### src/rtl/serial_adder_ctrl_pkg.sv
// Shared constants for the bit-serial adder controller: FSM state codes and default width.
package serial_adder_ctrl_pkg;

  localparam int DEFAULT_WIDTH = 8;

  localparam logic [1:0] ST_IDLE = 2'd0;
  localparam logic [1:0] ST_RUN  = 2'd1;
  localparam logic [1:0] ST_DONE = 2'd2;

endpackage

### src/rtl/serial_adder_ctrl_fa.sv
// Combinational 1-bit full-adder cell, time-shared by the serial adder controller.
module full_adder_cell (
  input  logic a,
  input  logic b,
  input  logic c_in,
  output logic sum,
  output logic carry
);

  assign sum   = a ^ b ^ c_in;
  assign carry = (a & b) | (a & c_in) | (b & c_in);

endmodule

### src/rtl/serial_adder_ctrl.sv
// Bit-serial adder controller: one full-adder cell swept LSB-first over WIDTH cycles.
// Optional subtract mode (port sub) is enabled by defining SERIAL_ADDER_SUB_EN.
module serial_adder_ctrl
  import serial_adder_ctrl_pkg::*;
#(
  parameter int WIDTH = DEFAULT_WIDTH
) (
  input  logic             clk,
  input  logic             rst_n,
  input  logic             in_valid,
  output logic             in_ready,
  input  logic [WIDTH-1:0] a,
  input  logic [WIDTH-1:0] b,
  input  logic             c_in,
`ifdef SERIAL_ADDER_SUB_EN
  input  logic             sub,
`endif
  output logic             out_valid,
  input  logic             out_ready,
  output logic [WIDTH-1:0] sum,
  output logic             c_out,
  output logic             busy
);

  localparam int CNT_W = $clog2(WIDTH + 1);

  logic [1:0]       state;
  logic [WIDTH-1:0] a_sr;
  logic [WIDTH-1:0] b_sr;
  logic [WIDTH-1:0] sum_sr;
  logic             carry;
  logic [CNT_W-1:0] cnt;
  logic             fa_s;
  logic             fa_co;
  logic [WIDTH-1:0] s_msb;
  logic [WIDTH-1:0] b_load;
  logic             carry_load;

  full_adder_cell u_cell (
    .a     (a_sr[0]),
    .b     (b_sr[0]),
    .c_in  (carry),
    .sum   (fa_s),
    .carry (fa_co)
  );

  // New sum bit placed at the MSB so that after WIDTH shifts bit 0 lands at the LSB.
  always_comb begin
    s_msb            = '0;
    s_msb[WIDTH-1]   = fa_s;
  end

  // Subtraction is a + ~b + 1, so only the loaded B and initial carry differ.
  always_comb begin
    b_load     = b;
    carry_load = c_in;
`ifdef SERIAL_ADDER_SUB_EN
    if (sub) begin
      b_load     = ~b;
      carry_load = 1'b1;
    end
`endif
  end

  always_ff @(posedge clk) begin
    if (!rst_n) begin
      state  <= ST_IDLE;
      a_sr   <= '0;
      b_sr   <= '0;
      sum_sr <= '0;
      carry  <= 1'b0;
      cnt    <= '0;
    end else begin
      case (state)
        ST_IDLE: begin
          if (in_valid) begin
            a_sr  <= a;
            b_sr  <= b_load;
            carry <= carry_load;
            cnt   <= '0;
            state <= ST_RUN;
          end
        end
        ST_RUN: begin
          sum_sr <= (sum_sr >> 1) | s_msb;
          a_sr   <= a_sr >> 1;
          b_sr   <= b_sr >> 1;
          carry  <= fa_co;
          cnt    <= cnt + CNT_W'(1);
          if (cnt == CNT_W'(WIDTH - 1)) begin
            state <= ST_DONE;
          end
        end
        ST_DONE: begin
          if (out_ready) begin
            state <= ST_IDLE;
          end
        end
        default: state <= ST_IDLE;
      endcase
    end
  end

  assign in_ready  = (state == ST_IDLE);
  assign out_valid = (state == ST_DONE);
  assign busy      = (state == ST_RUN) || (state == ST_DONE);
  assign sum       = sum_sr;
  assign c_out     = carry;

endmodule

### config.mk
export PLATFORM = asap7
export DESIGN_NAME = serial_adder_ctrl
export DESIGN_NICKNAME = d
export VERILOG_FILES = /design/src/rtl/serial_adder_ctrl_pkg.sv /design/src/rtl/serial_adder_ctrl_fa.sv /design/src/rtl/serial_adder_ctrl.sv
export SDC_FILE = /design/constraint.sdc
export NUM_CORES = 1
export LEC_CHECK = 0
export BUFFER_PORTS_ARGS = -buffer_cell BUFx3_ASAP7_75t_R
export CELL_PAD_IN_SITES_DETAIL_PLACEMENT = 1
export CELL_PAD_IN_SITES_GLOBAL_PLACEMENT = 1
export CORE_UTILIZATION = 44
export CORNER = BC
export CTS_BUF_LIST = BUFx4_ASAP7_75t_R BUFx8_ASAP7_75t_R
export DETAILED_ROUTE_END_ITERATION = 16
export PLACE_DENSITY = 0.8
export SYNTH_ARGS = -nofsm -noshare
export SYNTH_HDL_FRONTEND = slang
export SYNTH_SLANG_ARGS = --single-unit
### constraint.sdc
# times in ps, capacitances in fF
create_clock -name clk -period 180 [get_ports clk]
set_input_delay 18 -clock clk [delete_from_list [all_inputs] [get_ports clk]]
set_output_delay 18 -clock clk [all_outputs]
set_load 2 [all_outputs]
==> results_dict.tcl, run 1 <==
set metrics [dict create \
    status "completed" \
    core_sq_um 47.4 \
    hold_start "b[7]" \
    dp_hpwl_um 304 \
    synth.most_common_cell "INVx1" \
    highest_layer "M5" \
    die_w_um 9.08 \
    clk_latency_ps 40 \
    fin_hold_ws_ps 3.62 \
    fp.dieH_um 9.08 \
    ant_nets 0 \
    portBuffers 32 \
    synth_seq_cells 31 \
    clockRootBuffer "BUFx4" \
    final_max_slew_viol_count 0 \
    synth_common_cells "INVx1 (32), DFFHQNx1 (31), AO21x1 (24)" \
    syn_inst 181 \
    cts_tree "built" \
    worst_pin_slew_ps 50.8 \
    crit_required_ps 162 \
    m4WireLength_um 35 \
    hold_viol 0 \
    cts_buffers 5 \
    synth_top_area_frac 0.410 \
    timing.rr.end "b_sr[2]" \
    nets 242 \
    rsz0062_at_grt "no" \
    synth-seq-area-share 0.410 \
    drc_errors 0 \
    drt_iter0_markers 31 \
    fill_cells 364 \
    grt_overflow_total 0 \
    drt-vias-per-instance 5.90 \
    worst_clock_skew_ps 2.05 \
    first_pass_iters 3 \
    synth_area_per_cell_sq_um 0.122 \
    max-slew-margin-rel 0.841 \
    fin_util 0.570 \
    synth.largest_area_cell "DFFHQNx1" \
    crit_chain "BUFx6f > AND2x6 > OR2x2 > BUFx3" \
    vias 1600 \
    end_kind "output port" \
    wl_per_cell_um 1.57 \
    slowest_delay_ps 45 \
    initial_core_util 0.465 \
    cp.arrival_ps 157 \
    synth_flop_cell "DFFHQNx1" \
    reg2reg_depth 6 \
    clock_path_buffers 2 \
    antennaDiodeCount 0 \
    power.total_mw 0.591 \
    clock-sinks 31 \
    layout_min_cycle_time_ps 175 \
    synthesis.area_sq_um 22.0 \
    synth.distinct_cells 21 \
    grt_pass1_vias 1675 \
    r2r_slack_ps 9 \
    finalCritPeriodShare 0.970 \
    p_leak_nw 17.7 \
    dr_wl_m3_um 207 \
    timing.rr.start "state[0]" \
    ir_drop_mv 4.40 \
    cts.clk_slew.worst_paths_ps 15 \
    hold_depth 3 \
    rows 25 \
    max_freq_mhz 5730 \
    dieArea_sq_um 82.4 \
    area_delta_synth_final_pct 22.5 \
    drive_gt1_frac 0.457 \
    tns_ps 0 \
    holdPathEnd "b_sr[7]" \
    critPathKind "flop to output port" \
    ioPinCount 33 \
    max_cap_viol_count 0 \
    routabilityCongestion 0.504 \
    synth_fp_nets 203 \
    wl_m2_um 167 \
    setup_violations 0 \
    yosysWarnings 1 \
    grt_max_degree 33 \
    netlist_top_cells_area "DFFHQNx1 (41%), OA211x2 (12%), AO21x1 (9.5%), AND2x2 (7.5%), NAND2x1 (7.1%)" \
    wirelength_um 426 \
    path_max_fanout 18 \
    hp-class "input port to flop" \
    async_flop_share 0 \
    grt_pass1_wl_um 719 \
    track_usage 0.0701 \
    htreeDepth 2 \
    powerDensity_nw_per_um2 21900 \
    critPathSlowestCell "DFFHQNx2" \
    start_kind "flop" \
]
## cells by family after synthesis
family                     Yosys count  synth area share
xor gates and xnor gates             1           0.00728
buffers and inverters               45             0.120
AOI/OAI and AO/OA                   54             0.255
and+or+nand+nor                     49             0.198
DFF                                 31             0.410
adders and majority gates            1           0.00926
## power by group
part	total [mW]	switching [mW]	internal [mW]
Sequential	0.294	0.0117	0.282
Clock	0.166	0.0942	0.0718
Combinational	0.131	0.0575	0.0733
## sequential cells by signal, summed over array words and instances, names as in the netlist
signal / flops
b_sr: 8
cnt: 4
sum: 8
a_sr: 8
state: 2
c_out: 1
## per-layer routing
| layer | global-route usage | vias to the layer above |
|---|---|---|
| M1 | - | 668 |
| M2 | 0.142 | 848 |
| M7 | 0 | - |
| M3 | 0.146 | 61 |
| M6 | 0 | 0 |
| M4 | 0.0300 | 23 |
| M5 | 0.0216 | 0 |
## metrics by stage
step | setup WS [ps] | cells | cell area [sq um]
after global routing | 1.28 | 271 | 27.0
final | 5.43 | 271 | 27.0
after detailed placement | 16.9 | 256 | 25.7
after floorplan | 27.6 | 181 | 22.0
after CTS | 0.276 | 269 | 26.8
after global placement | 20.2 | 256 | 25.7
## how the worst max path moves through the flow
stage	start	end	cells after the start
floorplan	state[0]	cnt[1]	5
global placement	state[0]	a_sr[3]	5
detailed placement	state[0]	a_sr[2]	5
CTS	state[1]	busy	4
global route	state[1]	busy	4
finish	state[1]	busy	4
## cell type report
class,count,area [sq um],share of cell area
timing repair buffer,44,3.94,0.146
sequential,31,9.05,0.335
tap,50,1.46,0.0540
inverter,33,1.47,0.0545
multi-input combinational,105,10.4,0.385
clock buffer,5,0.510,0.0189
clock inverter,3,0.175,0.00648
## placed cells by master (no fill, tap or decap), types with 3 or more instances in the layout
master,Yosys,final
BUFx3,0,40
INVx1,32,32
DFFHQNx1,31,30
AO21x1,24,24
OA211x2,23,23
AND2x2,19,19
NAND2x1,18,18
AND3x1,5,5
BUFx4,0,5
AO32x1,3,3
INVx2,0,3
## critical path: cells and delay by family, from the launching register on
family        cells  cell delay, ps
simple gates      2              41
buf+inv           2              30
flops             1              45
## timing repair
item                                    4_1_cts  5_1_grt
setup buffers                                 3        2
hold buffers                                  2        0
endpoints found under the setup margin        1        1
endpoints found under the hold margin         2        0
gates resized for setup                       1        1
Note: power is estimated with default switching activity, not from simulation.
==> run 2, diff against run 1 <==
--- a/config.mk
+++ b/config.mk
@@ -8,11 +8,11 @@
 export BUFFER_PORTS_ARGS = -buffer_cell BUFx3_ASAP7_75t_R
 export CELL_PAD_IN_SITES_DETAIL_PLACEMENT = 1
 export CELL_PAD_IN_SITES_GLOBAL_PLACEMENT = 1
-export CORE_UTILIZATION = 44
+export CORE_UTILIZATION = 30
 export CORNER = BC
 export CTS_BUF_LIST = BUFx4_ASAP7_75t_R BUFx8_ASAP7_75t_R
 export DETAILED_ROUTE_END_ITERATION = 16
-export PLACE_DENSITY = 0.8
+export PLACE_DENSITY = 0.58
 export SYNTH_ARGS = -nofsm -noshare
 export SYNTH_HDL_FRONTEND = slang
 export SYNTH_SLANG_ARGS = --single-unit
==> results_dict.tcl, run 2 (synthesis results as in run 1) <==
set metrics [dict create \
    rows 31 \
    use_m2 0.113 \
    initial_core_util 0.309 \
    ioPinCount 33 \
    crit_required_ps 162 \
    m3_usage 0.104 \
    final_cells 283 \
    ir_drop_mv 4.83 \
    layout_min_cycle_time_ps 176 \
    grt.busiest_layer "M2" \
    hold_viol 0 \
    start_kind "flop" \
    slowest_delay_ps 46 \
    vias 1612 \
    timing.rr.start "state[0]" \
    rsz0062_at_grt "no" \
    clockRootBuffer "BUFx4" \
    startpoint "state[1]" \
    fill_cells 463 \
    r2r_slack_ps 15 \
    pre_cts_ws_ps 18.1 \
    hold_start "b[7]" \
    end_kind "output port" \
    portBuffers 32 \
    use_m4 0.0215 \
    drive_gt1_frac 0.457 \
    seqCellArea_sq_um 9.05 \
    drc_errors 0 \
    clock-sinks 31 \
    fp.dieH_um 10.6 \
    setup_violations 0 \
    dp_hpwl_um 328 \
    grt_max_degree 33 \
    die_w_um 10.6 \
    fin_hold_ws_ps 3.57 \
    reg2reg_depth 6 \
    multi_input_area_sq_um 10.4 \
    max_freq_mhz 5690 \
    path_max_fanout 11 \
    p_leak_nw 17.9 \
    dp.cells 268 \
    fin_util 0.387 \
    cts.clk_slew.worst_paths_ps 15 \
    grt_pass1_vias 1641 \
    cp.arrival_ps 158 \
    cts_tree "built" \
    hp-class "input port to flop" \
    critPathKind "flop to output port" \
    place_area_sq_um 26.0 \
    final_area_sq_um 27.7 \
    cts_buffers 5 \
    max_cap_viol_count 0 \
    clk_latency_ps 40 \
    antennaDiodeCount 0 \
    final_cell_mix "BUFx3 (39), INVx1 (32), DFFHQNx1 (30)" \
    worst_slack_ps 4.15 \
    grt_overflow_total 0 \
    first_pass_iters 3 \
    status "completed" \
    dieArea_sq_um 112 \
    core_sq_um 71.4 \
    max-slew-margin-rel 0.822 \
    drt_iter0_markers 25 \
    grt_pass1_wl_um 749 \
    timing.rr.end "b_sr[0]" \
    area_delta_synth_final_pct 25.5 \
    worst_clock_skew_ps 2.27 \
    htreeDepth 2 \
    power.total_mw 0.647 \
    final_max_slew_viol_count 0 \
    final_common_cell "BUFx3" \
    powerDensity_nw_per_um2 23400 \
    wl_per_cell_um 1.64 \
    clock_path_buffers 2 \
    worst_pin_slew_ps 56.8 \
    wirelength_um 465 \
    routabilityCongestion 0.507 \
    finalCritPeriodShare 0.977 \
    tns_ps 0 \
    ant_nets 0 \
    drt-vias-per-instance 5.70 \
    crit_end "busy" \
    critPathSlowestCell "DFFHQNx2" \
    track_usage 0.0527 \
    nets 242 \
    crit_chain "BUFx4f > AND2x6 > OR2x2 > BUFx3" \
]
-- run 2: where the power goes --
| group | total [mW] | switching, mW | internal [mW] |
|---|---|---|---|
| clock | 0.219 | 0.0903 | 0.129 |
| sequential | 0.294 | 0.0113 | 0.282 |
| combinational | 0.134 | 0.0588 | 0.0748 |
| total | 0.647 | 0.160 | 0.486 |
-- run 2: worst min-delay path by stage --
stage / end / slack, ps / cells after the start
after detailed placement: state[1] / 38 / 3
after floorplan: cnt[2] / 25 / 2
after global routing: b_sr[7] / 2 / 3
after CTS: b_sr[7] / 3 / 3
after global placement: state[1] / 37 / 3
final: b_sr[7] / 4 / 3
-- run 2: final cells by class --
cell class | count | share of cell area
flip-flops and latches | 31 | 0.327
well taps | 62 | 0.0654
repair buffers | 44 | 0.143
multi-input cells | 105 | 0.376
clock buffers | 8 | 0.0348
inverters | 33 | 0.0532
-- run 2: per-layer routing --
metal / up-vias / wire [um]
M4: 24 / 24
M5: 0 / 15
M7: - / 0
M6: 0 / 0
M3: 50 / 223
M1: 668 / -
M2: 870 / 201
-- run 2: worst max-delay path, delay by kind of cell (launching register included) --
family                 cells  cell delay, ps
and+or+nand+nor            2              35
DFF                        1              46
buffers and inverters      2              35
-- run 2: timing repair --
item,4_1_cts,5_1_grt
gates resized for setup,3,2
setup buffers,4,1
pin swaps,1,0
hold endpoints to repair,2,0
endpoints found under the setup margin,1,1
hold buffers,2,0
==> run 3, diff against run 2 <==
--- a/config.mk
+++ b/config.mk
@@ -8,11 +8,13 @@
 export BUFFER_PORTS_ARGS = -buffer_cell BUFx3_ASAP7_75t_R
 export CELL_PAD_IN_SITES_DETAIL_PLACEMENT = 1
 export CELL_PAD_IN_SITES_GLOBAL_PLACEMENT = 1
-export CORE_UTILIZATION = 30
+export CORE_UTILIZATION = 44
 export CORNER = BC
 export CTS_BUF_LIST = BUFx4_ASAP7_75t_R BUFx8_ASAP7_75t_R
 export DETAILED_ROUTE_END_ITERATION = 16
-export PLACE_DENSITY = 0.58
+export GPL_TIMING_DRIVEN = 0
+export PLACE_DENSITY = 0.8
+export SETUP_SLACK_MARGIN = 40.0
 export SYNTH_ARGS = -nofsm -noshare
 export SYNTH_HDL_FRONTEND = slang
 export SYNTH_SLANG_ARGS = --single-unit
==> results_dict.tcl, run 3 (synthesis results as in run 1) <==
set metrics [dict create \
    final_cells 295 \
    routabilityCongestion 0.512 \
    place_area_sq_um 26.3 \
    portBuffers 32 \
    multi_input_area_sq_um 10.8 \
    rows 25 \
    ioPinCount 33 \
    timing.rr.end "b_sr[6]" \
    dp.cells 263 \
    wirelength_um 567 \
    drc_errors 0 \
    ant_nets 0 \
    hold_depth 3 \
    max-slew-margin-rel 0.840 \
    cp.arrival_ps 153 \
    holdPathEnd "a_sr[7]" \
    fill_cells 363 \
    tns_ps 0 \
    die_w_um 9.08 \
    max_freq_mhz 5850 \
    drive_gt1_frac 0.531 \
    crit_required_ps 162 \
    fp.dieH_um 9.08 \
    p_leak_nw 22.1 \
    path_max_fanout 2 \
    critPathKind "flop to output port" \
    hold_start "a[7]" \
    ir_drop_mv 4.11 \
    hp-class "input port to flop" \
    core_sq_um 47.4 \
    dieArea_sq_um 82.4 \
    nets 268 \
    clk_latency_ps 40 \
    clock-sinks 31 \
    worst_pin_slew_ps 51.1 \
    timing.rr.start "state[0]" \
    cts.clk_slew.worst_paths_ps 14 \
    final_common_cell "BUFx3" \
    final_area_sq_um 31.3 \
    vias 1789 \
    layout_min_cycle_time_ps 171 \
    clock_path_buffers 2 \
    wl_per_cell_um 1.92 \
    setup_violations 0 \
    antennaDiodeCount 0 \
    final_max_slew_viol_count 0 \
    cts_buffers 5 \
    max_cap_viol_count 0 \
    grt_pass1_wl_um 855 \
    grt_pass1_vias 1853 \
    track_usage 0.0883 \
    htreeDepth 2 \
    area_delta_synth_final_pct 41.9 \
    drt_iter0_markers 36 \
    final_cell_mix "BUFx3 (39), INVx1 (31), DFFHQNx1 (31)" \
    initial_core_util 0.465 \
    finalCritPeriodShare 0.950 \
    cts_tree "built" \
    hold_viol 0 \
    drt-vias-per-instance 6.06 \
    fin_util 0.660 \
    status "completed" \
    end_kind "output port" \
    r2r_slack_ps 10 \
    first_pass_iters 3 \
    reg2reg_depth 8 \
    grt_overflow_total 0 \
    grt_max_degree 11 \
    dp_hpwl_um 351 \
    clockRootBuffer "BUFx4" \
    powerDensity_nw_per_um2 20400 \
    worst_clock_skew_ps 2.12 \
    seqCellArea_sq_um 9.04 \
    rsz0062_at_grt "yes" \
    start_kind "flop" \
]
run 3: cell types whose count changed in the layout (fill, tap and decap cells not counted), moves of 2 or more:
cell,before,now
AND2x2,19,17
AND2x4,0,3
BUFx12f,0,3
BUFx2,2,6
BUFx6f,2,22
BUFx8,2,0
NAND2x1,18,14
NAND2x2,0,4
run 3: critical path: stages (launching register included):
cell      delay (ps)
DFFHQNx1          47
INVx3              8
AND2x4            16
BUFx6f            12
OR2x2             15
BUFx3             13
run 3: layout make-up:
| type | count | area share |
|---|---|---|
| clock buffer | 6 | 0.0196 |
| tap | 50 | 0.0466 |
| multi-input combinational | 105 | 0.346 |
| buffer | 12 | 0.0541 |
| sequential | 31 | 0.289 |
| timing repair buffer | 58 | 0.197 |
| inverter | 33 | 0.0476 |
run 3: per-layer routing:
metal / wire length [um] / track usage / part of all wire
M7: 0 / 0 / 0
M6: 0 / 0 / 0
M5: 23 / 0.0363 / 0.041
M4: 41 / 0.0336 / 0.072
M3: 299 / 0.195 / 0.53
M2: 203 / 0.162 / 0.36
run 3: repair_timing:
| item | CTS | global route |
|---|---|---|
| setup endpoints to repair | 23 | 35 |
| setup buffers | 15 | 5 |
| gates resized for setup | 28 | 22 |
| hold buffers | 2 | 0 |
| gates cloned | 4 | 0 |
| pin swaps | 6 | 10 |
| endpoints found under the hold margin | 2 | 0 |
run 3: worst max-delay path by stage:
stage,start,to,slack [ps],cells past startpoint
6_report,state[0],busy,9,5
5_1_grt,state[0],busy,5,5
4_1_cts,state[1],busy,12,5
3_5_place_dp,state[0],b_sr[6],19,5
3_3_place_gp,state[0],cnt[1],21,5
2_1_floorplan,state[0],cnt[1],29,5
run 3: power breakdown:
part           leakage (nW)  total, mW  switching [mW]  internal [mW]
Sequential             5.01      0.294          0.0113          0.283
Combinational          16.7      0.181          0.0729          0.108
Clock                 0.457      0.163          0.0834         0.0796
Total                  22.1      0.638           0.168          0.470
run 3: per-stage QoR:
stage          hold slack [ps]  power [mW]  setup slack [ps]
2_1_floorplan             25.4       0.401              29.3
3_3_place_gp              37.6       0.434              21.3
3_5_place_dp              37.9       0.437              19.0
4_1_cts                   3.20       0.621              11.5
5_1_grt                   2.33       0.653              5.36
6_report                  4.00       0.638              8.94
